===== config.mk =====
export PLATFORM = ihp-sg13g2
export DESIGN_NAME = ipsxe_floating_point_fma_arbiter_v1_0
export DESIGN_NICKNAME = d
export VERILOG_FILES = /design/src/rtl/ipsxe_floating_point_fma_arbiter_v1_0_pkg.sv /design/src/rtl/ipsxe_floating_point_register_v1_0.sv /design/src/rtl/ipsxe_floating_point_sync_fifo_v1_0.sv /design/src/rtl/ipsxe_floating_point_fma_arbiter_v1_0.sv
export SDC_FILE = /design/constraint.sdc
export NUM_CORES = 1
export LEC_CHECK = 0
export ABC_CLOCK_PERIOD_IN_PS = 1900
export BUFFER_PORTS_ARGS = -buffer_cell sg13g2_buf_2
export CAP_MARGIN = 40
export CORE_AREA = 25 25 400 403
export CTS_CLUSTER_DIAMETER = 100
export DETAILED_ROUTE_END_ITERATION = 10
export DIE_AREA = 0 0 425 428
export PLACE_DENSITY = 0.68
export SYNTH_ARGS = -nofsm -noshare
export SYNTH_HDL_FRONTEND = slang
export SYNTH_SLANG_ARGS = --single-unit

===== constraint.sdc =====
create_clock -name i_clk -period 1.9 [get_ports i_clk]
set_clock_uncertainty 0.05 [all_clocks]
set_input_delay 0.38 -clock i_clk [delete_from_list [all_inputs] [get_ports i_clk]]
set_output_delay 0.38 -clock i_clk [all_outputs]
set_load 0.02 [all_outputs]

===== src/rtl/ipsxe_floating_point_fma_arbiter_v1_0_pkg.sv =====
// ----------------------------------------------------------------------------
// ipsxe_floating_point_fma_arbiter_v1_0_pkg
// Shared sizing helpers for the FMA arbiter slice: a clog2 function, the
// requester ID width and the width of one packed result-FIFO entry.
// A FIFO entry is packed {result, invalid_op, id} with id in the LSBs.
// No ports (package).
// ----------------------------------------------------------------------------
package ipsxe_floating_point_fma_arbiter_v1_0_pkg;

    // Ceiling log2; clog2(1) = 0.
    function automatic int clog2(input int value);
        int result;
        result = 0;
        for (int i = 0; i < 31; i++) begin
            if ((1 << i) < value) begin
                result = i + 1;
            end
        end
        return result;
    endfunction

    // Requester index width, never narrower than one bit.
    function automatic int id_width(input int num_req);
        return (clog2(num_req) < 1) ? 1 : clog2(num_req);
    endfunction

    function automatic int fma_word_width(input int exp_w, input int man_w);
        return 1 + exp_w + man_w;
    endfunction

    // {result, invalid_op, id}
    function automatic int fifo_entry_width(input int word_w, input int id_w);
        return word_w + 1 + id_w;
    endfunction

endpackage


===== src/rtl/ipsxe_floating_point_register_v1_0.sv =====
// ----------------------------------------------------------------------------
// ipsxe_floating_point_register_v1_0
// Enabled pipeline register with asynchronous active-low reset to zero.
// Ports: clk_i, rst_n_i, en_i (load enable), d_i / q_o (DATA_WIDTH data).
// ----------------------------------------------------------------------------
module ipsxe_floating_point_register_v1_0 #(
    parameter int DATA_WIDTH = 8
) (
    input  logic                  clk_i,
    input  logic                  rst_n_i,
    input  logic                  en_i,
    input  logic [DATA_WIDTH-1:0] d_i,
    output logic [DATA_WIDTH-1:0] q_o
);

    logic [DATA_WIDTH-1:0] data_q;

    always_ff @(posedge clk_i or negedge rst_n_i) begin
        if (!rst_n_i) begin
            data_q <= '0;
        end else if (en_i) begin
            data_q <= d_i;
        end
    end

    assign q_o = data_q;

endmodule


===== src/rtl/ipsxe_floating_point_sync_fifo_v1_0.sv =====
// ----------------------------------------------------------------------------
// ipsxe_floating_point_sync_fifo_v1_0
// First-word-fall-through synchronous FIFO, asynchronous active-low reset.
// Ports: clk_i, rst_n_i, wr_en_i/wr_data_i (push), rd_en_i (pop, must only be
// asserted while not empty), rd_data_o (head entry, zero when empty),
// not_empty_o. Enables arrive already qualified by the caller's clock enable.
// ----------------------------------------------------------------------------
module ipsxe_floating_point_sync_fifo_v1_0
    import ipsxe_floating_point_fma_arbiter_v1_0_pkg::*;
#(
    parameter int DATA_WIDTH = 8,
    parameter int DEPTH      = 16
) (
    input  logic                  clk_i,
    input  logic                  rst_n_i,
    input  logic                  wr_en_i,
    input  logic [DATA_WIDTH-1:0] wr_data_i,
    input  logic                  rd_en_i,
    output logic [DATA_WIDTH-1:0] rd_data_o,
    output logic                  not_empty_o
);

    localparam int AW = clog2(DEPTH);

    logic [DATA_WIDTH-1:0] mem_q [DEPTH];
    logic [AW:0]           wrPtr_q;
    logic [AW:0]           rdPtr_q;
    logic                  empty;

    // Pointers carry one extra wrap bit so full and empty are distinguishable.
    assign empty = (wrPtr_q == rdPtr_q);

    always_ff @(posedge clk_i or negedge rst_n_i) begin
        if (!rst_n_i) begin
            wrPtr_q <= '0;
            rdPtr_q <= '0;
        end else begin
            if (wr_en_i) begin
                wrPtr_q <= wrPtr_q + 1'b1;
            end
            if (rd_en_i) begin
                rdPtr_q <= rdPtr_q + 1'b1;
            end
        end
    end

    always_ff @(posedge clk_i) begin
        if (wr_en_i) begin
            mem_q[wrPtr_q[AW-1:0]] <= wr_data_i;
        end
    end

    // Storage is not reset, so the head is masked to zero while empty.
    assign rd_data_o   = empty ? '0 : mem_q[rdPtr_q[AW-1:0]];
    assign not_empty_o = ~empty;

endmodule


===== src/rtl/ipsxe_floating_point_fma_arbiter_v1_0.sv =====
// ----------------------------------------------------------------------------
// ipsxe_floating_point_fma_arbiter_v1_0
// Round-robin scheduler sharing one pipelined FMA among NUM_REQ requesters.
// Ports:
//   i_clk, i_rst_n (async active-low), i_aclken (freezes all state when low)
//   i_req_valid/o_req_ready, i_req_a/b/c : per-requester operand handshakes
//   o_fma_a/b/c, o_fma_valid             : operands and issue strobe to FMA
//   i_fma_result, i_fma_invalid_op       : FMA outputs, FMA_LATENCY later
//   o_rsp_valid/i_rsp_ready, o_rsp_result, o_rsp_invalid_op, o_rsp_id
//   o_busy                               : work in flight or queued
// ----------------------------------------------------------------------------
module ipsxe_floating_point_fma_arbiter_v1_0
    import ipsxe_floating_point_fma_arbiter_v1_0_pkg::*;
#(
    parameter int  EXP_WIDTH   = 8,
    parameter int  MAN_WIDTH   = 23,
    parameter int  NUM_REQ     = 4,
    parameter int  FMA_LATENCY = 8,
    parameter int  FIFO_DEPTH  = 16,
    localparam int WIDTH       = fma_word_width(EXP_WIDTH, MAN_WIDTH),
    localparam int ID_WIDTH    = id_width(NUM_REQ)
) (
    input  logic                     i_clk,
    input  logic                     i_rst_n,
    input  logic                     i_aclken,
    input  logic [NUM_REQ-1:0]       i_req_valid,
    output logic [NUM_REQ-1:0]       o_req_ready,
    input  logic [NUM_REQ*WIDTH-1:0] i_req_a,
    input  logic [NUM_REQ*WIDTH-1:0] i_req_b,
    input  logic [NUM_REQ*WIDTH-1:0] i_req_c,
    output logic [WIDTH-1:0]         o_fma_a,
    output logic [WIDTH-1:0]         o_fma_b,
    output logic [WIDTH-1:0]         o_fma_c,
    output logic                     o_fma_valid,
    input  logic [WIDTH-1:0]         i_fma_result,
    input  logic                     i_fma_invalid_op,
    output logic                     o_rsp_valid,
    input  logic                     i_rsp_ready,
    output logic [WIDTH-1:0]         o_rsp_result,
    output logic                     o_rsp_invalid_op,
    output logic [ID_WIDTH-1:0]      o_rsp_id,
    output logic                     o_busy
);

    localparam int CREDIT_WIDTH = clog2(FIFO_DEPTH + 1);
    localparam int TAG_WIDTH    = 1 + ID_WIDTH;
    localparam int ENTRY_WIDTH  = fifo_entry_width(WIDTH, ID_WIDTH);

    logic [NUM_REQ-1:0]                    grant;
    logic [ID_WIDTH-1:0]                   grantIdx;
    logic [ID_WIDTH-1:0]                   candIdx;
    logic                                  found;
    int                                    candSum;
    logic                                  canIssue;
    logic                                  issue;
    logic                                  pop;
    logic                                  inFlight;
    logic                                  fifoNotEmpty;
    logic                                  fifoWrEn;
    logic [ENTRY_WIDTH-1:0]                fifoWrData;
    logic [ENTRY_WIDTH-1:0]                fifoRdData;
    logic [ID_WIDTH-1:0]                   lastPtr_q, lastPtr_d;
    logic [CREDIT_WIDTH-1:0]               credits_q, credits_d;
    logic [WIDTH-1:0]                      fmaA_q, fmaA_d;
    logic [WIDTH-1:0]                      fmaB_q, fmaB_d;
    logic [WIDTH-1:0]                      fmaC_q, fmaC_d;
    logic [FMA_LATENCY:0][TAG_WIDTH-1:0]   tag;

    // Scan requesters starting just after the last winner, wrapping around.
    always_comb begin
        grant    = '0;
        grantIdx = '0;
        found    = 1'b0;
        candSum  = 0;
        candIdx  = '0;
        for (int k = 1; k <= NUM_REQ; k++) begin
            candSum = int'(lastPtr_q) + k;
            if (candSum >= NUM_REQ) begin
                candSum = candSum - NUM_REQ;
            end
            candIdx = ID_WIDTH'(candSum);
            if (!found && i_req_valid[candIdx]) begin
                found           = 1'b1;
                grant[candIdx]  = 1'b1;
                grantIdx        = candIdx;
            end
        end
    end

    assign pop = fifoNotEmpty & i_rsp_ready & i_aclken;

    // A pop in this cycle frees a credit that may be spent immediately.
    // Reset gates readiness so no handshake is seen while the block is held.
    assign canIssue    = i_rst_n & i_aclken & ((credits_q != '0) | pop);
    assign o_req_ready = canIssue ? grant : '0;
    assign issue       = |(i_req_valid & o_req_ready);

    always_comb begin
        lastPtr_d = lastPtr_q;
        fmaA_d    = fmaA_q;
        fmaB_d    = fmaB_q;
        fmaC_d    = fmaC_q;
        credits_d = credits_q;
        if (issue) begin
            lastPtr_d = grantIdx;
            fmaA_d    = i_req_a[int'(grantIdx)*WIDTH +: WIDTH];
            fmaB_d    = i_req_b[int'(grantIdx)*WIDTH +: WIDTH];
            fmaC_d    = i_req_c[int'(grantIdx)*WIDTH +: WIDTH];
        end
        case ({issue, pop})
            2'b10:   credits_d = credits_q - 1'b1;
            2'b01:   credits_d = credits_q + 1'b1;
            default: credits_d = credits_q;
        endcase
    end

    always_ff @(posedge i_clk or negedge i_rst_n) begin
        if (!i_rst_n) begin
            lastPtr_q <= ID_WIDTH'(NUM_REQ - 1);
            credits_q <= CREDIT_WIDTH'(FIFO_DEPTH);
            fmaA_q    <= '0;
            fmaB_q    <= '0;
            fmaC_q    <= '0;
        end else if (i_aclken) begin
            lastPtr_q <= lastPtr_d;
            credits_q <= credits_d;
            fmaA_q    <= fmaA_d;
            fmaB_q    <= fmaB_d;
            fmaC_q    <= fmaC_d;
        end
    end

    // The FMA samples operands in the issue cycle itself, so the granted
    // operands pass straight through and the hold registers cover idle cycles.
    assign o_fma_a     = fmaA_d;
    assign o_fma_b     = fmaB_d;
    assign o_fma_c     = fmaC_d;
    assign o_fma_valid = issue;

    // Tag delay line tracks which FMA output slots carry real work.
    assign tag[0] = {issue, grantIdx};

    for (genvar s = 0; s < FMA_LATENCY; s++) begin : g_delay
        ipsxe_floating_point_register_v1_0 #(
            .DATA_WIDTH (TAG_WIDTH)
        ) u_stage (
            .clk_i   (i_clk),
            .rst_n_i (i_rst_n),
            .en_i    (i_aclken),
            .d_i     (tag[s]),
            .q_o     (tag[s+1])
        );
    end

    always_comb begin
        inFlight = 1'b0;
        for (int s = 1; s <= FMA_LATENCY; s++) begin
            inFlight = inFlight | tag[s][TAG_WIDTH-1];
        end
    end

    // Credits guarantee room, so the tail write is never refused.
    assign fifoWrEn   = tag[FMA_LATENCY][TAG_WIDTH-1] & i_aclken;
    assign fifoWrData = {i_fma_result, i_fma_invalid_op, tag[FMA_LATENCY][ID_WIDTH-1:0]};

    ipsxe_floating_point_sync_fifo_v1_0 #(
        .DATA_WIDTH (ENTRY_WIDTH),
        .DEPTH      (FIFO_DEPTH)
    ) u_rsp_fifo (
        .clk_i       (i_clk),
        .rst_n_i     (i_rst_n),
        .wr_en_i     (fifoWrEn),
        .wr_data_i   (fifoWrData),
        .rd_en_i     (pop),
        .rd_data_o   (fifoRdData),
        .not_empty_o (fifoNotEmpty)
    );

    assign o_rsp_valid      = fifoNotEmpty;
    assign o_rsp_result     = fifoRdData[ENTRY_WIDTH-1 -: WIDTH];
    assign o_rsp_invalid_op = fifoRdData[ID_WIDTH];
    assign o_rsp_id         = fifoRdData[ID_WIDTH-1:0];
    assign o_busy           = inFlight | fifoNotEmpty;

endmodule


======== Yosys cells after proc, flatten, opt, wreduce, memory -nomap -nowiden ========
Memories as Yosys holds them, arrays and structs flattened.
Cells that the tools add are included.
cells by class
  shift operators ......................... 3
  eq/ne operators ......................... 3
  mux-type cells .......................... 39
  bitwise gates (word level) .............. 19
  reduce and logical (&&, ||, !) cells .... 15
  $add $sub $neg .......................... 12
  magnitude comparators ................... 12
operators with widths
  operator               number
  $shiftx A128 B8 Y32    3
  $mux W32               3
  $mux W35               1
  $mux W4                5
  $mux W2                8
  $add A5 B1 Y5 const B  3
  $mux W1                13
  $lt A2 B3 Y1 const B   4
  $or A4 B4 Y4           3
  $pmux W5 S2            1
  $ge A3 B3 Y1 const B   3
  $or A1 B1 Y1           9
  $bmux W1 S2            4
  $demux W1 S2           4
  $ge A2 B1 Y1 const B   4
  $sub A2 B1 Y2 const B  4
  $logic_and A1 B1 Y1    7
  $add A2 B2 Y3 const B  2
  $and A1 B1 Y1          5
  $eq A5 B5 Y1           1
  $reduce_bool A5 Y1     1
  $sub A5 B1 Y5 const B  1
  $add A2 B3 Y4 const B  1
  $and A4 B4 Y4          1
  9 further kinds        12
word-level totals
  RAM bits ................................ 560
  memories kept ........................... 1
  bits in registers ....................... 137
memory list
  memory            words  width  read ports  clocked after Yosys merged registers in  wr ports  RTL line                                   source
  u_rsp_fifo.mem_q  16     35     1           0                                        1         ipsxe_floating_point_sync_fifo_v1_0.sv:25  logic [DATA_WIDTH-1:0] mem_q [DEPTH];

======== Depth between registers and ports, before layout ========
Gate-level depths: netlist of the first run.
  depth in word-level cells ............... 21
  mapped depth ............................ 9
  gate-level depth less buffers ........... 5

======== Cells and area by module ========
From an unflattened synthesis of the first run, not the netlist that was laid out.
second synthesis, totals
  cells, all modules ...................... 2,243
  area, all modules ....................... 65,234.6 um^2
modules (own cells, without submodules)
  module                                 cells an instance  times used  area an instance (um^2)
  ipsxe_floating_point_sync_fifo_v1_0    1,680              1           49,625.3
  ipsxe_floating_point_fma_arbiter_v1_0  515                1           13,998.1
  ipsxe_floating_point_register_v1_0     6                  8           201.4

======== Worst setup path before layout of the first run ========
No wires, ideal clock.
  path type ............................... input-to-output
  start ................................... input port i_req_valid[3]
  end ..................................... output port o_fma_a[10]
  cell stages on the path ................. 9
  path buffers ............................ 4
  slack ................................... 0.056 ns
  arrival time ............................ 1.414 ns
  cells stage by stage .................... buf_8 > nor2b_1 > nor3_2 > o21ai_1 > buf_8 > buf_16 > buf_16 > mux4_1 > mux2_1
on the way
  cells in the longest elaborated chain, start to end .. 16
  elaborated cells between the ends (all ways) .. 33
  those cells by class .................... shift (1); mux (21); bitwise (4); reduce/logical (7)
ends and longest elaborated chain
  element                                               RTL line                                      source
  start, declared                                       ipsxe_floating_point_fma_arbiter_v1_0.sv:26   input logic [NUM_REQ-1:0] i_req_valid,
  branches (longest 15 deep; another with $bmux W1 S2)  --
  $mux W32 *                                            ipsxe_floating_point_fma_arbiter_v1_0.sv:104  if (issue) begin
  end, declared                                         ipsxe_floating_point_fma_arbiter_v1_0.sv:31   output logic [WIDTH-1:0] o_fma_a,
Every way passes the cells marked *. The select of a mux whose other input is x is not followed.

======== Worst setup path in the final report of the first run ========
  start ................................... register u_rsp_fifo.rdPtr_q[3]
  end ..................................... output port o_fma_a[7]
on the way
  cells in the longest elaborated chain, start to end .. 10
ends and longest elaborated chain
  element                      RTL line                                      source
  start, declared              ipsxe_floating_point_sync_fifo_v1_0.sv:27     logic [AW:0] rdPtr_q;
  start signal, assigned       ipsxe_floating_point_sync_fifo_v1_0.sv:42     rdPtr_q <= rdPtr_q + 1'b1;
  $eq A5 B5 Y1                 ipsxe_floating_point_sync_fifo_v1_0.sv:31     assign empty = (wrPtr_q == rdPtr_q);
  $not A1 Y1                   ipsxe_floating_point_sync_fifo_v1_0.sv:55     assign not_empty_o = ~empty;
  $and A1 B1 Y1 (2 in series)  ipsxe_floating_point_fma_arbiter_v1_0.sv:90   assign pop = fifoNotEmpty & i_rsp_ready & i_aclken;
  $or A1 B1 Y1                 ipsxe_floating_point_fma_arbiter_v1_0.sv:94   assign canIssue = i_rst_n & i_aclken & ((credits_q != '0) | pop);
  $and A1 B1 Y1                ipsxe_floating_point_fma_arbiter_v1_0.sv:94
  $mux W4                      ipsxe_floating_point_fma_arbiter_v1_0.sv:95   assign o_req_ready = canIssue ? grant : '0;
  $and A4 B4 Y4                ipsxe_floating_point_fma_arbiter_v1_0.sv:96   assign issue = |(i_req_valid & o_req_ready);
  $reduce_or A4 Y1             ipsxe_floating_point_fma_arbiter_v1_0.sv:96
  $mux W32                     ipsxe_floating_point_fma_arbiter_v1_0.sv:104
No other way between the ends.

==> results of run 1 <==
## flip-flops by register name, summed over array words and instances, names as in the netlist
| register | count |
|---|---|
| u_rsp_fifo.mem_q | 560 |
| fmaA_q | 32 |
| fmaB_q | 32 |
| fmaC_q | 32 |
| g_delay.u_stage.q_o | 24 |
| credits_q | 5 |
| u_rsp_fifo.rdPtr_q | 5 |
| u_rsp_fifo.wrPtr_q | 5 |
| lastPtr_q | 2 |
## Yosys cell counts
| master | n |
|---|---|
| sg13g2_mux2_1 | 776 |
| sg13g2_dfrbpq_1 | 697 |
| sg13g2_mux4_1 | 271 |
| sg13g2_buf_1 | 98 |
| sg13g2_buf_8 | 56 |
| sg13g2_nor2b_1 | 38 |
| sg13g2_buf_2 | 37 |
| sg13g2_buf_4 | 37 |
| sg13g2_buf_16 | 24 |
| sg13g2_nor2_1 | 21 |
| sg13g2_nand2_1 | 14 |
| sg13g2_a21oi_1 | 11 |
| sg13g2_xnor2_1 | 11 |
| sg13g2_and2_1 | 10 |
| sg13g2_o21ai_1 | 9 |
| sg13g2_inv_1 | 7 |
| sg13g2_nand2b_1 | 6 |
| sg13g2_xor2_1 | 6 |
| sg13g2_a221oi_1 | 5 |
| sg13g2_nor3_1 | 5 |
| sg13g2_nor3_2 | 5 |
| sg13g2_nand3_1 | 4 |
| sg13g2_nor4_1 | 4 |
| sg13g2_a21o_1 | 3 |
| sg13g2_nand4_1 | 3 |
| sg13g2_nand2_2 | 2 |
| sg13g2_nor2_2 | 2 |
| sg13g2_or2_1 | 2 |
| sg13g2_a21oi_2 | 1 |
| sg13g2_and3_1 | 1 |
| sg13g2_and4_1 | 1 |
| sg13g2_nand2b_2 | 1 |
| sg13g2_nand3b_1 | 1 |
| sg13g2_or3_1 | 1 |
| sg13g2_or4_1 | 1 |
| sg13g2_tiehi | 1 |
## power groups by stage
| stage | Sequential (mW) | Clock (mW) | Combinational, mW |
|---|---|---|---|
| 2_1_floorplan | 28.1 | 0 | 14.1 |
| 3_3_place_gp | 28.8 | 0 | 18.9 |
| 3_5_place_dp | 28.9 | 0 | 19.2 |
| 4_1_cts | 28.8 | 13.1 | 22.8 |
| 5_1_grt | 29.2 | 13.6 | 25.1 |
| 6_report | 28.9 | 13.0 | 24.1 |
## worst paths after layout
kind                                        from                   endpoint  slack (ns)
hold reg to reg            u_rsp_fifo.wrPtr_q[4]      u_rsp_fifo.wrPtr_q[4]        0.24
hold / removal                  i_fma_result[15]   u_rsp_fifo.mem_q[15][18]        0.19
setup reg to reg           u_rsp_fifo.rdPtr_q[3]               credits_q[2]        0.10
min in group asynchronous                i_rst_n  g_delay[0].u_stage.q_o[0]        0.52
max in group asynchronous                i_rst_n                 fmaC_q[27]        0.49
setup / recovery           u_rsp_fifo.rdPtr_q[3]                 o_fma_a[7]       -0.32
## per-stage QoR
step	util (%)	total power, mW	cell area, µm²
after CTS	60.1	64.7	84200
final	60.8	66.0	85200
after floorplan	-	42.2	68300
after global placement	53.6	47.8	75000
after detailed placement	53.6	48.2	75000
after global routing	60.8	67.9	85200
## layer usage
layer / vias to the layer above / part of all wire [%] / track usage (%)
Metal2: 11300 / 51 / 25.5
Metal4: 26 / 2.5 / 0.361
Metal1: 11600 / - / -
Metal5: - / 0.62 / 0.273
Metal3: 430 / 46 / 18.2
## cell families after synthesis
| logic type | after synthesis | synth area share [%] |
|---|---|---|
| AO/OA/AOI/OAI | 29 | 0.477 |
| XOR/XNOR | 17 | 0.384 |
| buffers and inverters | 259 | 6.27 |
| flip-flops | 697 | 53.1 |
| multiplexers | 1047 | 38.0 |
| other | 1 | 0.0113 |
| AND/OR/NAND/NOR | 122 | 1.75 |
## worst max-delay path, cell delays in order, from the launching register on
cell	delay [ns]
sg13g2_dfrbpq_2	0.19
sg13g2_xor2_1	0.21
sg13g2_nor4_2	0.10
sg13g2_a221oi_1	0.22
sg13g2_buf_2	0.15
sg13g2_buf_16	0.09
sg13g2_buf_1	0.09
sg13g2_buf_8	0.09
sg13g2_mux2_1	0.19
sg13g2_buf_8	0.10
## cell type report
type / count / area (µm²) / share of cell area, %
antenna: 5 / 27.2 / 0.0319
clock buffer: 113 / 5130 / 6.02
clock inverter: 3 / 23.6 / 0.0277
inverter: 7 / 52.6 / 0.0618
multi-input combinational: 1215 / 26200 / 30.8
sequential: 697 / 34200 / 40.1
tie: 560 / 4060 / 4.77
timing repair buffer: 1159 / 15500 / 18.2
## placed cells by master (no fill, tap or decap), types with 2 or more instances in the layout
cell type,instances
sg13g2_inv_2,2
sg13g2_buf_1,322
sg13g2_a21o_1,3
sg13g2_nor2b_1,10
sg13g2_buf_2,520
sg13g2_buf_16,189
sg13g2_nor4_1,2
sg13g2_tiehi,560
sg13g2_nor2b_2,28
sg13g2_nor2_2,5
sg13g2_inv_1,6
sg13g2_xnor2_1,11
sg13g2_mux2_1,771
sg13g2_nor3_2,6
sg13g2_nand3_1,4
sg13g2_antennanp,5
sg13g2_nand2b_1,5
sg13g2_buf_8,166
sg13g2_nand2b_2,2
sg13g2_dfrbpq_2,10
sg13g2_buf_4,75
sg13g2_o21ai_1,9
sg13g2_nand2_2,2
sg13g2_nand2_1,14
sg13g2_mux2_2,5
sg13g2_nor3_1,4
sg13g2_nor2_1,18
sg13g2_a221oi_1,5
sg13g2_xor2_1,6
sg13g2_dfrbpq_1,687
sg13g2_nor4_2,2
sg13g2_a21oi_1,11
sg13g2_nand4_1,3
sg13g2_mux4_1,271
sg13g2_and2_1,9
sg13g2_or2_1,2
## timing repair
action	4_1_cts	5_1_grt
resized for setup	351	111
setup buffers	87	41
pin swaps	17	11
cloned	0	0
hold buffers	0	0
endpoints found under the setup margin	138	141
==> load_flow_metrics.sql, run 1 <==
INSERT INTO impl_metrics (metric_group, metric, value, unit) VALUES
('sta', 'fin_ws', '-0.315', 'ns'),
('finish', 'area_growth_from_synthesis_to_final_layout', '32.6', '%'),
('route', 'drcViolationCount', '0', ''),
('clock_tree', 'htree_levels', '4', ''),
('setup_path', 'worst_ep_required_time', '1.47', 'ns'),
('sta', 'grt_setup_unrepaired', 'true', ''),
('route', 'wl_per_cell', '42.0', 'µm'),
('sta', 'drv_fanout', '1', ''),
('placed_design', 'dp_hpwl', '124', 'mm'),
('clock_tree', 'clock_buffer_count_from_cts', '105', ''),
('sta', 'setup-violations-final', '136', ''),
('route', 'postRouteWirelength', '158', 'mm'),
('synth', 'post_synth_num_cell_types', '36', ''),
('synth', 'synth.avg_cell_area', '29.6', 'µm²'),
('route', 'detailedRoute.firstPassIterationCount', '5', ''),
('status', 'run_status', 'finished, violations left', ''),
('synth', 'number_of_cells_produced_by_synthesis', '2172', ''),
('setup_path', 'timing.setup.critical_path_class', 'register to primary output', ''),
('sta', 'whs', '0.187', 'ns'),
('route', 'vias', '23300', ''),
('power_and_ir_drop', 'combPwrFrac', '36.5', '%'),
('clock_tree', 'insertion_delay', '0.34', 'ns'),
('synth', 'yosys_warning_total', '1', ''),
('power_and_ir_drop', 'switchingPower', '14.9', 'mW'),
('power_and_ir_drop', 'switching_share', '22.5', '%'),
('placed_design', 'buffer_ports.inserted', '562', ''),
('synth', 'ys_seq_area_share', '53.1', '%'),
('finish', 'layout.nets', '4170', ''),
('sta', 'final.setup.tns', '-28.11', 'ns'),
('die', 'tap_cells', '0', ''),
('sta', 'max_clock_freq', '451', 'MHz'),
('hold_path', 'hold_path_class', 'input pin to register', ''),
('sta', 'slew_viol_final', '0', ''),
('clock_tree', 'clk_pin_slew_worst_paths', '0.02', 'ns'),
('synth', 'synth_top_cell_area_share', '53.1', '%'),
('power_and_ir_drop', 'share_clk_of_total_power', '19.8', '%'),
('setup_path', 'worst_r2r_path_depth', '13', ''),
('sta', 'tightestPinTransition', '0.304', 'ns'),
('clock_tree', 'clock_tree.buffer_depth', '3', ''),
('clock_tree', 'cts_tree', 'done', ''),
('die', 'chip_height', '428', 'µm'),
('die', 'initial_utilization', '45.9', '%'),
('setup_path', 'critical_path.max_fanout', '8', ''),
('finish', 'num-fill-cells', '6361', ''),
('route', 'detailedRoute.firstIterationViolations', '1239', ''),
('finish', 'drive_above_1_share', '27.1', '%'),
('synth', 'yosysTopAreaCell', 'sg13g2_dfrbpq_1', ''),
('grt', 'grt_use_total', '10.9', '%'),
('placed_design', 'place_ws', '-0.254', 'ns'),
('route', 'metal3_length', '72.3', 'mm'),
('sta', 'time_the_worst_path_needs_with_i_o_delays_and_setup', '2.22', 'ns'),
('sta', 'maxSlewHeadroom', '87.9', '%'),
('power_and_ir_drop', 'static-leakage-power', '4250', 'nW'),
('setup_path', 'crit_path_end_kind', 'primary output', ''),
('route', 'post_drt_via_cell_ratio', '6.21', ''),
('die', 'die-area', '182000', 'µm²'),
('die', 'row_count', '99', ''),
('clock_tree', 'ctsRootBufferMaster', 'sg13g2_buf_16', ''),
('grt', 'grt_max_degree', '17', ''),
('status', 'failing_checks', 'fanout limit, setup timing', ''),
('power_and_ir_drop', 'powerDensity', '774', 'nW/µm²'),
('setup_path', 'arrival', '1.79', 'ns'),
('run', 'drv.max_cap_violation_count', '0', ''),
('route', 'wirelength_metal2', '80.6', 'mm'),
('die', 'fp.dieW', '425', 'µm'),
('power_and_ir_drop', 'max-vdd-ir-drop', '20000', 'µV'),
('die', 'core', '140000', 'µm²'),
('clock_tree', 'total_clock_sinks', '697', ''),
('route', 'route.antenna.remaining_nets', '0', ''),
('route', 'metal4RoutedLength', '3.88', 'mm'),
('placed_design', 'globalplace.congestion', '0.678', '');
Note: power is estimated with default switching activity, not from simulation.
==> run 2, diff against run 1 <==
--- a/config.mk
+++ b/config.mk
@@ -6,13 +6,14 @@
 export NUM_CORES = 1
 export LEC_CHECK = 0
 export ABC_CLOCK_PERIOD_IN_PS = 1900
-export BUFFER_PORTS_ARGS = -buffer_cell sg13g2_buf_2
+export BUFFER_PORTS_ARGS = -buffer_cell sg13g2_buf_4
 export CAP_MARGIN = 40
 export CORE_AREA = 25 25 400 403
 export CTS_CLUSTER_DIAMETER = 100
 export DETAILED_ROUTE_END_ITERATION = 10
 export DIE_AREA = 0 0 425 428
 export PLACE_DENSITY = 0.68
+export SETUP_SLACK_MARGIN = 0.15
 export SYNTH_ARGS = -nofsm -noshare
 export SYNTH_HDL_FRONTEND = slang
 export SYNTH_SLANG_ARGS = --single-unit
==> run 2 against run 1 <==
Against the previous run: the run still ends with fanout limit, setup timing unresolved; maximum frequency down 2.9%; first-iteration DRC count fell by 5.9%; clock power about the same; sequential power is essentially flat; worst setup slack lost 0.066 ns; die area unchanged; worst hold slack worse by 0.0096 ns; cell count grew 4.1%; sequential cell count did not move; critical path type is now register to register.
==> load_flow_metrics.sql, run 2 (synthesized netlist as in run 1, its figures left out) <==
INSERT INTO impl_metrics (metric_group, metric, value, unit) VALUES
('clock_tree', 'total_clock_sinks', '697', ''),
('setup_path', 'arrival', '2.46', 'ns'),
('finish', 'layout.core_utilization', '63.7', '%'),
('finish', 'stdcell_count', '3912', ''),
('setup_path', 'cpLargestDelayFamily', 'buffers and inverters', ''),
('sta', 'slew_viol_final', '0', ''),
('sta', 'timing.final.hold_violations', '0', ''),
('power_and_ir_drop', 'static-leakage-power', '4090', 'nW'),
('setup_path', 'crit_start', 'lastPtr_q[0]', ''),
('setup_path', 'setup.worst_path.start_class', 'register', ''),
('hold_path', 'timing.hold.worst.start', 'i_fma_result[11]', ''),
('power_and_ir_drop', 'combPwrFrac', '37.7', '%'),
('grt', 'grt_use_total', '11.0', '%'),
('finish', 'layout.nets', '4328', ''),
('setup_path', 'timing.setup.critical_path_class', 'register to register', ''),
('setup_path', 'slowest_stage', 'sg13g2_dfrbpq_2', ''),
('clock_tree', 'clock_tree.buffer_depth', '3', ''),
('sta', 'grt_setup_unrepaired', 'true', ''),
('power_and_ir_drop', 'switching_share', '22.3', '%'),
('sta', 'fin_ws', '-0.381', 'ns'),
('die', 'chip_height', '428', 'µm'),
('grt', 'grt_max_degree', '17', ''),
('sta', 'time_the_worst_path_needs_with_i_o_delays_and_setup', '2.28', 'ns'),
('sta', 'drv_fanout', '1', ''),
('grt', 'grt_pass1_vias', '26200', ''),
('finish', 'insertedDiodeCount', '0', ''),
('placed_design', 'globalplace.congestion', '0.682', ''),
('clock_tree', 'holdBufCountCts', '0', ''),
('die', 'fp.dieW', '425', 'µm'),
('placed_design', 'dp_hpwl', '125', 'mm'),
('sta', 'maxSlewHeadroom', '87.3', '%'),
('power_and_ir_drop', 'share_clk_of_total_power', '19.4', '%'),
('setup_path', 'worst_path_largest_cell_delay', '0.20', 'ns'),
('hold_path', 'hold_path_class', 'input pin to register', ''),
('setup_path', 'cp_common_cell', 'sg13g2_buf_1', ''),
('route', 'route.antenna.remaining_nets', '0', ''),
('power_and_ir_drop', 'p_int', '52.1', 'mW'),
('sta', 'setup-violations-final', '154', ''),
('clock_tree', 'ctsRootBufferMaster', 'sg13g2_buf_16', ''),
('power_and_ir_drop', 'powerDensity', '752', 'nW/µm²'),
('die', 'tap_cells', '0', ''),
('finish', 'layout_common_cells', '687 x sg13g2_mux2_1, 686 x sg13g2_dfrbpq_1, 560 x sg13g2_tiehi', ''),
('placed_design', 'buffer_ports.inserted', '562', ''),
('clock_tree', 'cts_tree', 'done', ''),
('sta', 'final.setup.tns', '-37.05', 'ns'),
('sta', 'period_share', '120', '%'),
('clock_tree', 'clock_buffer_count_from_cts', '105', ''),
('route', 'detailedRoute.firstPassIterationCount', '5', ''),
('sta', 'max_clock_freq', '438', 'MHz'),
('grt', 'globalRoute.totalOverflow', '0', ''),
('clock_tree', 'htree_levels', '4', ''),
('setup_path', 'worst_ep_required_time', '2.08', 'ns'),
('clock_tree', 'insertion_delay', '0.34', 'ns'),
('die', 'core', '140000', 'µm²'),
('grt', 'number_of_antenna_violations_at_the_first_check_in_global_routing', '0', ''),
('die', 'initial_utilization', '45.9', '%'),
('route', 'post_drt_via_cell_ratio', '6.06', ''),
('setup_path', 'critical_path.max_fanout', '4', ''),
('setup_path', 'crit_path_end_kind', 'register', ''),
('power_and_ir_drop', 'p_total', '67.1', 'mW'),
('power_and_ir_drop', 'max-vdd-ir-drop', '13400', 'µV'),
('route', 'wl_per_cell', '40.6', 'µm'),
('clock_tree', 'clk_pin_slew_worst_paths', '0.02', 'ns'),
('sta', 'tightestPinTransition', '0.318', 'ns'),
('finish', 'drive_above_1_share', '29.3', '%'),
('route', 'postRouteWirelength', '159', 'mm'),
('route', 'vias', '23700', ''),
('run', 'drv.max_cap_violation_count', '0', ''),
('power_and_ir_drop', 'power_frac_seq', '42.9', '%'),
('finish', 'number_of_flip_flops_in_the_largest_register', '560', ''),
('power_and_ir_drop', 'switchingPower', '14.9', 'mW'),
('die', 'die-area', '182000', 'µm²'),
('setup_path', 'path_cells', 'and2_1 > buf_1 > a221oi_1 > buf_8 > buf_2 > buf_16 > buf_8 > mux4_1 > buf_1 > buf_1 > buf_1 > buf_1 > buf_1 > buf_1 > buf_1 > buf_1 > buf_1 > buf_1 > buf_1 > buf_1 > buf_1 > mux2_1', ''),
('setup_path', 'sum_of_buffers_and_inverters_on_the_critical_path', '18', ''),
('die', 'row_count', '99', ''),
('grt', 'grt_first_pass_wirelength', '226', 'mm'),
('sta', 'whs', '0.178', 'ns'),
('route', 'drcViolationCount', '0', ''),
('finish', 'mostFrequentLayoutCell', 'sg13g2_mux2_1', ''),
('status', 'run_status', 'finished, violations left', ''),
('placed_design', 'dp_cells', '3536', ''),
('die', 'design.portCount', '563', ''),
('status', 'failing_checks', 'fanout limit, setup timing', ''),
('setup_path', 'rr_startpoint', 'lastPtr_q[0]', ''),
('route', 'detailedRoute.firstIterationViolations', '1166', ''),
('finish', 'area_growth_from_synthesis_to_final_layout', '38.8', '%');
run 2: changes by cell type in the layout (fill, tap and decap cells not counted), sizes merged:
cell	before	now
antennanp	5	0
buf	1272	1430
run 2: layout make-up:
| class | instances | area [µm²] |
|---|---|---|
| multi-input cells | 1215 | 26400 |
| clock buffers | 113 | 5130 |
| repair buffers | 1317 | 19300 |
| clock inverters | 3 | 23.6 |
| flip-flops and latches | 697 | 34200 |
| inverters | 7 | 54.4 |
| tie cells | 560 | 4060 |
| fillers | 6106 | 50900 |
run 2: routing by layer:
layer | wire length, µm | global-route usage (%) | vias up
Metal1 | - | - | 11900
Metal2 | 82800 | 26.2 | 11300
Metal3 | 71600 | 18.0 | 417
Metal4 | 3650 | 0.457 | 18
Metal5 | 760 | 0.181 | -
run 2: what timing repair did:
item	in CTS	in global routing
cloned	0	0
endpoints found under the setup margin	145	158
pin swaps	14	12
resized for setup	286	94
setup buffers	165	95
run 2: worst reg2reg max path, stage delays in order, from the launching register on:
cell,delay (ns)
sg13g2_dfrbpq_2,0.20
sg13g2_and2_1,0.09
sg13g2_buf_1,0.07
sg13g2_a221oi_1,0.20
sg13g2_buf_8,0.15
sg13g2_buf_2,0.10
sg13g2_buf_16,0.08
sg13g2_buf_8,0.07
sg13g2_mux4_1,0.14
sg13g2_buf_1,0.08
sg13g2_buf_1,0.07
sg13g2_buf_1,0.06
sg13g2_buf_1,0.06
sg13g2_buf_1,0.06
sg13g2_buf_1,0.06
sg13g2_buf_1,0.07
sg13g2_buf_1,0.06
sg13g2_buf_1,0.07
sg13g2_buf_1,0.07
sg13g2_buf_1,0.07
sg13g2_buf_1,0.06
sg13g2_buf_1,0.09
sg13g2_mux2_1,0.12
run 2: path summary, 6_finish.rpt:
| path | depth (start not counted) | slack (ns) | to |
|---|---|---|---|
| max in group asynchronous | 6 | 0.56 | fmaC_q[18] |
| worst min register to register | 1 | 0.24 | u_rsp_fifo.wrPtr_q[4] |
| worst max-delay path | 22 | -0.38 | fmaB_q[28] |
| worst min-delay path | 2 | 0.18 | u_rsp_fifo.mem_q[15][14] |
| worst max register to register | 22 | -0.38 | fmaB_q[28] |
| min in group asynchronous | 2 | 0.29 | g_delay[2].u_stage.q_o[2] |
run 2: per-stage QoR:
step,instance area (µm²),setup slack [ns]
3_3_place_gp,78300,-0.242
2_1_floorplan,68600,0.0874
6_report,89200,-0.381
3_5_place_dp,78300,-0.309
5_1_grt,89200,-0.490
4_1_cts,87600,-0.362
run 2: power groups by stage:
stage               clock [mW]  sequential, mW  combinational, mW
floorplan                    0            28.1               14.3
global placement             0            28.8               20.1
detailed placement           0            28.9               20.4
CTS                       13.1            28.8               24.0
global route              13.6            29.2               26.5
finish                    13.0            28.8               25.3
==> run 3, diff against run 2 <==
--- a/config.mk
+++ b/config.mk
@@ -10,8 +10,10 @@
 export CAP_MARGIN = 40
 export CORE_AREA = 25 25 400 403
 export CTS_CLUSTER_DIAMETER = 100
+export CTS_CLUSTER_SIZE = 6
 export DETAILED_ROUTE_END_ITERATION = 10
 export DIE_AREA = 0 0 425 428
+export MAX_ROUTING_LAYER = Metal4
 export PLACE_DENSITY = 0.68
 export SETUP_SLACK_MARGIN = 0.15
 export SYNTH_ARGS = -nofsm -noshare
==> run 3 against run 2 <==
Against the previous run: the flow still finishes with violations (fanout limit, setup timing); cell count is 1.0% higher; critical path depth up 1; die area did not move; non-clock buffer count fell by 23; combinational power down 4%; clock power increased by 45%; worst hold slack got worse by 0.056 ns; highest routed layer is now Metal4.
==> load_flow_metrics.sql, run 3 (synthesized netlist as in run 1, its figures left out) <==
INSERT INTO impl_metrics (metric_group, metric, value, unit) VALUES
('status', 'run_status', 'finished, violations left', ''),
('status', 'failing_checks', 'fanout limit, setup timing', ''),
('setup_path', 'worst_ep_required_time', '2.12', 'ns'),
('grt', 'grt_use_total', '15.4', '%'),
('setup_path', 'path_cells', 'and2_1 > buf_1 > a221oi_1 > buf_8 > buf_16 > buf_16 > buf_16 > mux4_1 > buf_1 > buf_1 > buf_1 > buf_2 > buf_1 > buf_1 > buf_1 > buf_1 > buf_2 > buf_2 > buf_1 > buf_1 > buf_1 > buf_1 > mux2_1', ''),
('sta', 'time_the_worst_path_needs_with_i_o_delays_and_setup', '2.33', 'ns'),
('sta', 'fin_ws', '-0.430', 'ns'),
('setup_path', 'rr_startpoint', 'lastPtr_q[0]', ''),
('die', 'design.portCount', '563', ''),
('setup_path', 'timing.setup.critical_path_class', 'register to register', ''),
('die', 'row_count', '99', ''),
('setup_path', 'slowest_stage', 'sg13g2_a221oi_1', ''),
('sta', 'setup-violations-final', '145', ''),
('setup_path', 'sum_of_buffers_and_inverters_on_the_critical_path', '19', ''),
('die', 'fp.dieW', '425', 'µm'),
('sta', 'grt_setup_unrepaired', 'true', ''),
('route', 'detailedRoute.firstIterationViolations', '1186', ''),
('sta', 'slew_viol_final', '0', ''),
('setup_path', 'worst_path_largest_cell_delay', '0.21', 'ns'),
('setup_path', 'critical_path.max_fanout', '6', ''),
('setup_path', 'crit_path_end_kind', 'register', ''),
('sta', 'tightestPinTransition', '0.326', 'ns'),
('finish', 'number_of_flip_flops_in_the_largest_register', '560', ''),
('clock_tree', 'cts_tree', 'done', ''),
('hold_path', 'hold_path_class', 'input pin to register', ''),
('sta', 'max_clock_freq', '429', 'MHz'),
('sta', 'drv_fanout', '1', ''),
('finish', 'insertedDiodeCount', '0', ''),
('power_and_ir_drop', 'share_clk_of_total_power', '26.2', '%'),
('power_and_ir_drop', 'p_int', '56.3', 'mW'),
('route', 'wl_per_cell', '40.9', 'µm'),
('finish', 'mostFrequentLayoutCell', 'sg13g2_mux2_1', ''),
('power_and_ir_drop', 'p_total', '72.2', 'mW'),
('power_and_ir_drop', 'max-vdd-ir-drop', '10700', 'µV'),
('route', 'wirelength_metal2', '85.6', 'mm'),
('clock_tree', 'insertion_delay', '0.39', 'ns'),
('finish', 'layout.nets', '4366', ''),
('hold_path', 'timing.hold.worst.start', 'i_fma_result[17]', ''),
('placed_design', 'buffer_ports.inserted', '562', ''),
('sta', 'timing.final.hold_violations', '0', ''),
('setup_path', 'setup.worst_path.start_class', 'register', ''),
('sta', 'maxSlewHeadroom', '87.0', '%'),
('clock_tree', 'total_clock_sinks', '697', ''),
('die', 'chip_height', '428', 'µm'),
('clock_tree', 'clock_buffer_count_from_cts', '166', ''),
('route', 'postRouteWirelength', '162', 'mm'),
('power_and_ir_drop', 'combPwrFrac', '33.9', '%'),
('setup_path', 'worst_r2r_endpoint', 'fmaB_q[21]', ''),
('route', 'post_drt_via_cell_ratio', '6.07', ''),
('placed_design', 'dpl-instance-area', '78300', 'µm²'),
('clock_tree', 'clk_pin_slew_worst_paths', '0.02', 'ns'),
('finish', 'area_growth_from_synthesis_to_final_layout', '42.1', '%'),
('grt', 'grt_max_degree', '17', ''),
('die', 'initial_utilization', '45.9', '%'),
('route', 'metal3_length', '73.4', 'mm'),
('route', 'drcViolationCount', '0', ''),
('clock_tree', 'htree_levels', '5', ''),
('route', 'metal4RoutedLength', '2.59', 'mm'),
('setup_path', 'cp_common_cell', 'sg13g2_buf_1', ''),
('power_and_ir_drop', 'switching_share', '22.0', '%'),
('grt', 'grt_first_pass_wirelength', '230', 'mm'),
('grt', 'globalRoute.totalOverflow', '0', ''),
('grt', 'grt_pass1_vias', '26500', ''),
('clock_tree', 'clock_tree.buffer_depth', '4', ''),
('run', 'drv.max_cap_violation_count', '0', ''),
('power_and_ir_drop', 'power_frac_seq', '40.0', '%'),
('hold_path', 'worst_hold_path.endpoint', 'u_rsp_fifo.mem_q[15][20]', ''),
('clock_tree', 'ctsRootBufferMaster', 'sg13g2_buf_16', ''),
('route', 'route.antenna.remaining_nets', '0', ''),
('placed_design', 'dp_hpwl', '125', 'mm'),
('die', 'tap_cells', '0', ''),
('finish', 'drive_above_1_share', '30.2', '%'),
('power_and_ir_drop', 'switchingPower', '15.8', 'mW'),
('placed_design', 'globalplace.congestion', '0.865', ''),
('finish', 'final_area', '91300', 'µm²'),
('die', 'die-area', '182000', 'µm²'),
('finish', 'layout.core_utilization', '65.2', '%'),
('route', 'detailedRoute.firstPassIterationCount', '5', ''),
('power_and_ir_drop', 'static-leakage-power', '4020', 'nW'),
('setup_path', 'rrSetupSlack', '-0.43', 'ns'),
('sta', 'period_share', '123', '%'),
('route', 'vias', '24000', ''),
('setup_path', 'cpLargestDelayFamily', 'buffers and inverters', ''),
('hold_path', 'hold_path_depth', '2', ''),
('power_and_ir_drop', 'powerDensity', '790', 'nW/µm²'),
('die', 'core', '140000', 'µm²'),
('finish', 'layout_common_cells', '687 x sg13g2_mux2_1, 685 x sg13g2_dfrbpq_1, 560 x sg13g2_tiehi', ''),
('setup_path', 'crit_start', 'lastPtr_q[0]', ''),
('setup_path', 'arrival', '2.55', 'ns'),
('setup_path', 'worst_r2r_path_depth', '23', ''),
('grt', 'number_of_antenna_violations_at_the_first_check_in_global_routing', '0', '');
## run 3: changes by cell type in the layout (fill, tap and decap cells not counted), sizes merged
cell and delta:
buf +39, dlygate4sd3 +2
## run 3: layout make-up
type / count / area, µm²
sequential: 697 / 34200
inverter: 7 / 54.4
timing repair buffer: 1294 / 18600
clock buffer: 177 / 8030
tie: 560 / 4060
fill: 5965 / 48800
clock inverter: 3 / 20.0
multi-input combinational: 1215 / 26400
## run 3: metal layers
metal | part of all wire [%] | GRT usage, % | vias up
Metal3 | 45 | 18.5 | 396
Metal5 | 0 | - | -
Metal2 | 53 | 26.8 | 11600
Metal4 | 1.6 | 0.126 | 0
Metal1 | - | - | 12000
## run 3: through the flow
step / setup slack [ns] / hold slack (ns) / setup TNS [ns] / std cells
2_1_floorplan: 0.0874 / 0.214 / 0 / 2731
3_3_place_gp: -0.242 / 0.226 / -15.36 / 3535
3_5_place_dp: -0.309 / 0.226 / -16.82 / 3536
4_1_cts: -0.402 / 0.0376 / -44.66 / 3853
5_1_grt: -0.524 / 0.000650 / -63.88 / 3953
6_report: -0.430 / 0.122 / -45.76 / 3953
## run 3: power groups by stage
stage               registers (mW)  logic [mW]  clock network [mW]
floorplan                     28.1        14.3                   0
global placement              28.8        20.1                   0
detailed placement            28.9        20.4                   0
CTS                           28.8        22.9                19.0
global route                  29.2        25.6                19.6
finish                        28.8        24.4                18.9
## run 3: what timing repair did
| item | CTS | global route |
|---|---|---|
| hold endpoints to repair | 0 | 2 |
| setup endpoints to repair | 147 | 152 |
| hold buffers | 0 | 2 |
| cloned | 0 | 0 |
| pin swaps | 17 | 12 |
| setup buffers | 137 | 98 |
| resized for setup | 234 | 108 |
## run 3: worst max path at each step
stage | endpoint | slack (ns) | cells past startpoint
after CTS | o_fma_b[18] | -0.40 | 8
after floorplan | o_fma_a[10] | 0.09 | 9
final | fmaB_q[21] | -0.43 | 23
after global placement | o_fma_b[18] | -0.24 | 9
after global routing | fmaB_q[21] | -0.52 | 23
after detailed placement | o_fma_c[10] | -0.31 | 11
## run 3: worst reg2reg max path, stage delays in order, from the launching register on
cell and delay (ns):
sg13g2_dfrbpq_2 0.20, sg13g2_and2_1 0.10, sg13g2_buf_1 0.07, sg13g2_a221oi_1 0.21, sg13g2_buf_8 0.15, sg13g2_buf_16 0.08
sg13g2_buf_16 0.07, sg13g2_buf_16 0.07, sg13g2_mux4_1 0.15, sg13g2_buf_1 0.08, sg13g2_buf_1 0.07, sg13g2_buf_1 0.08
sg13g2_buf_2 0.08, sg13g2_buf_1 0.07, sg13g2_buf_1 0.06, sg13g2_buf_1 0.06, sg13g2_buf_1 0.06, sg13g2_buf_2 0.07
sg13g2_buf_2 0.07, sg13g2_buf_1 0.06, sg13g2_buf_1 0.06, sg13g2_buf_1 0.06, sg13g2_buf_1 0.07, sg13g2_mux2_1 0.11
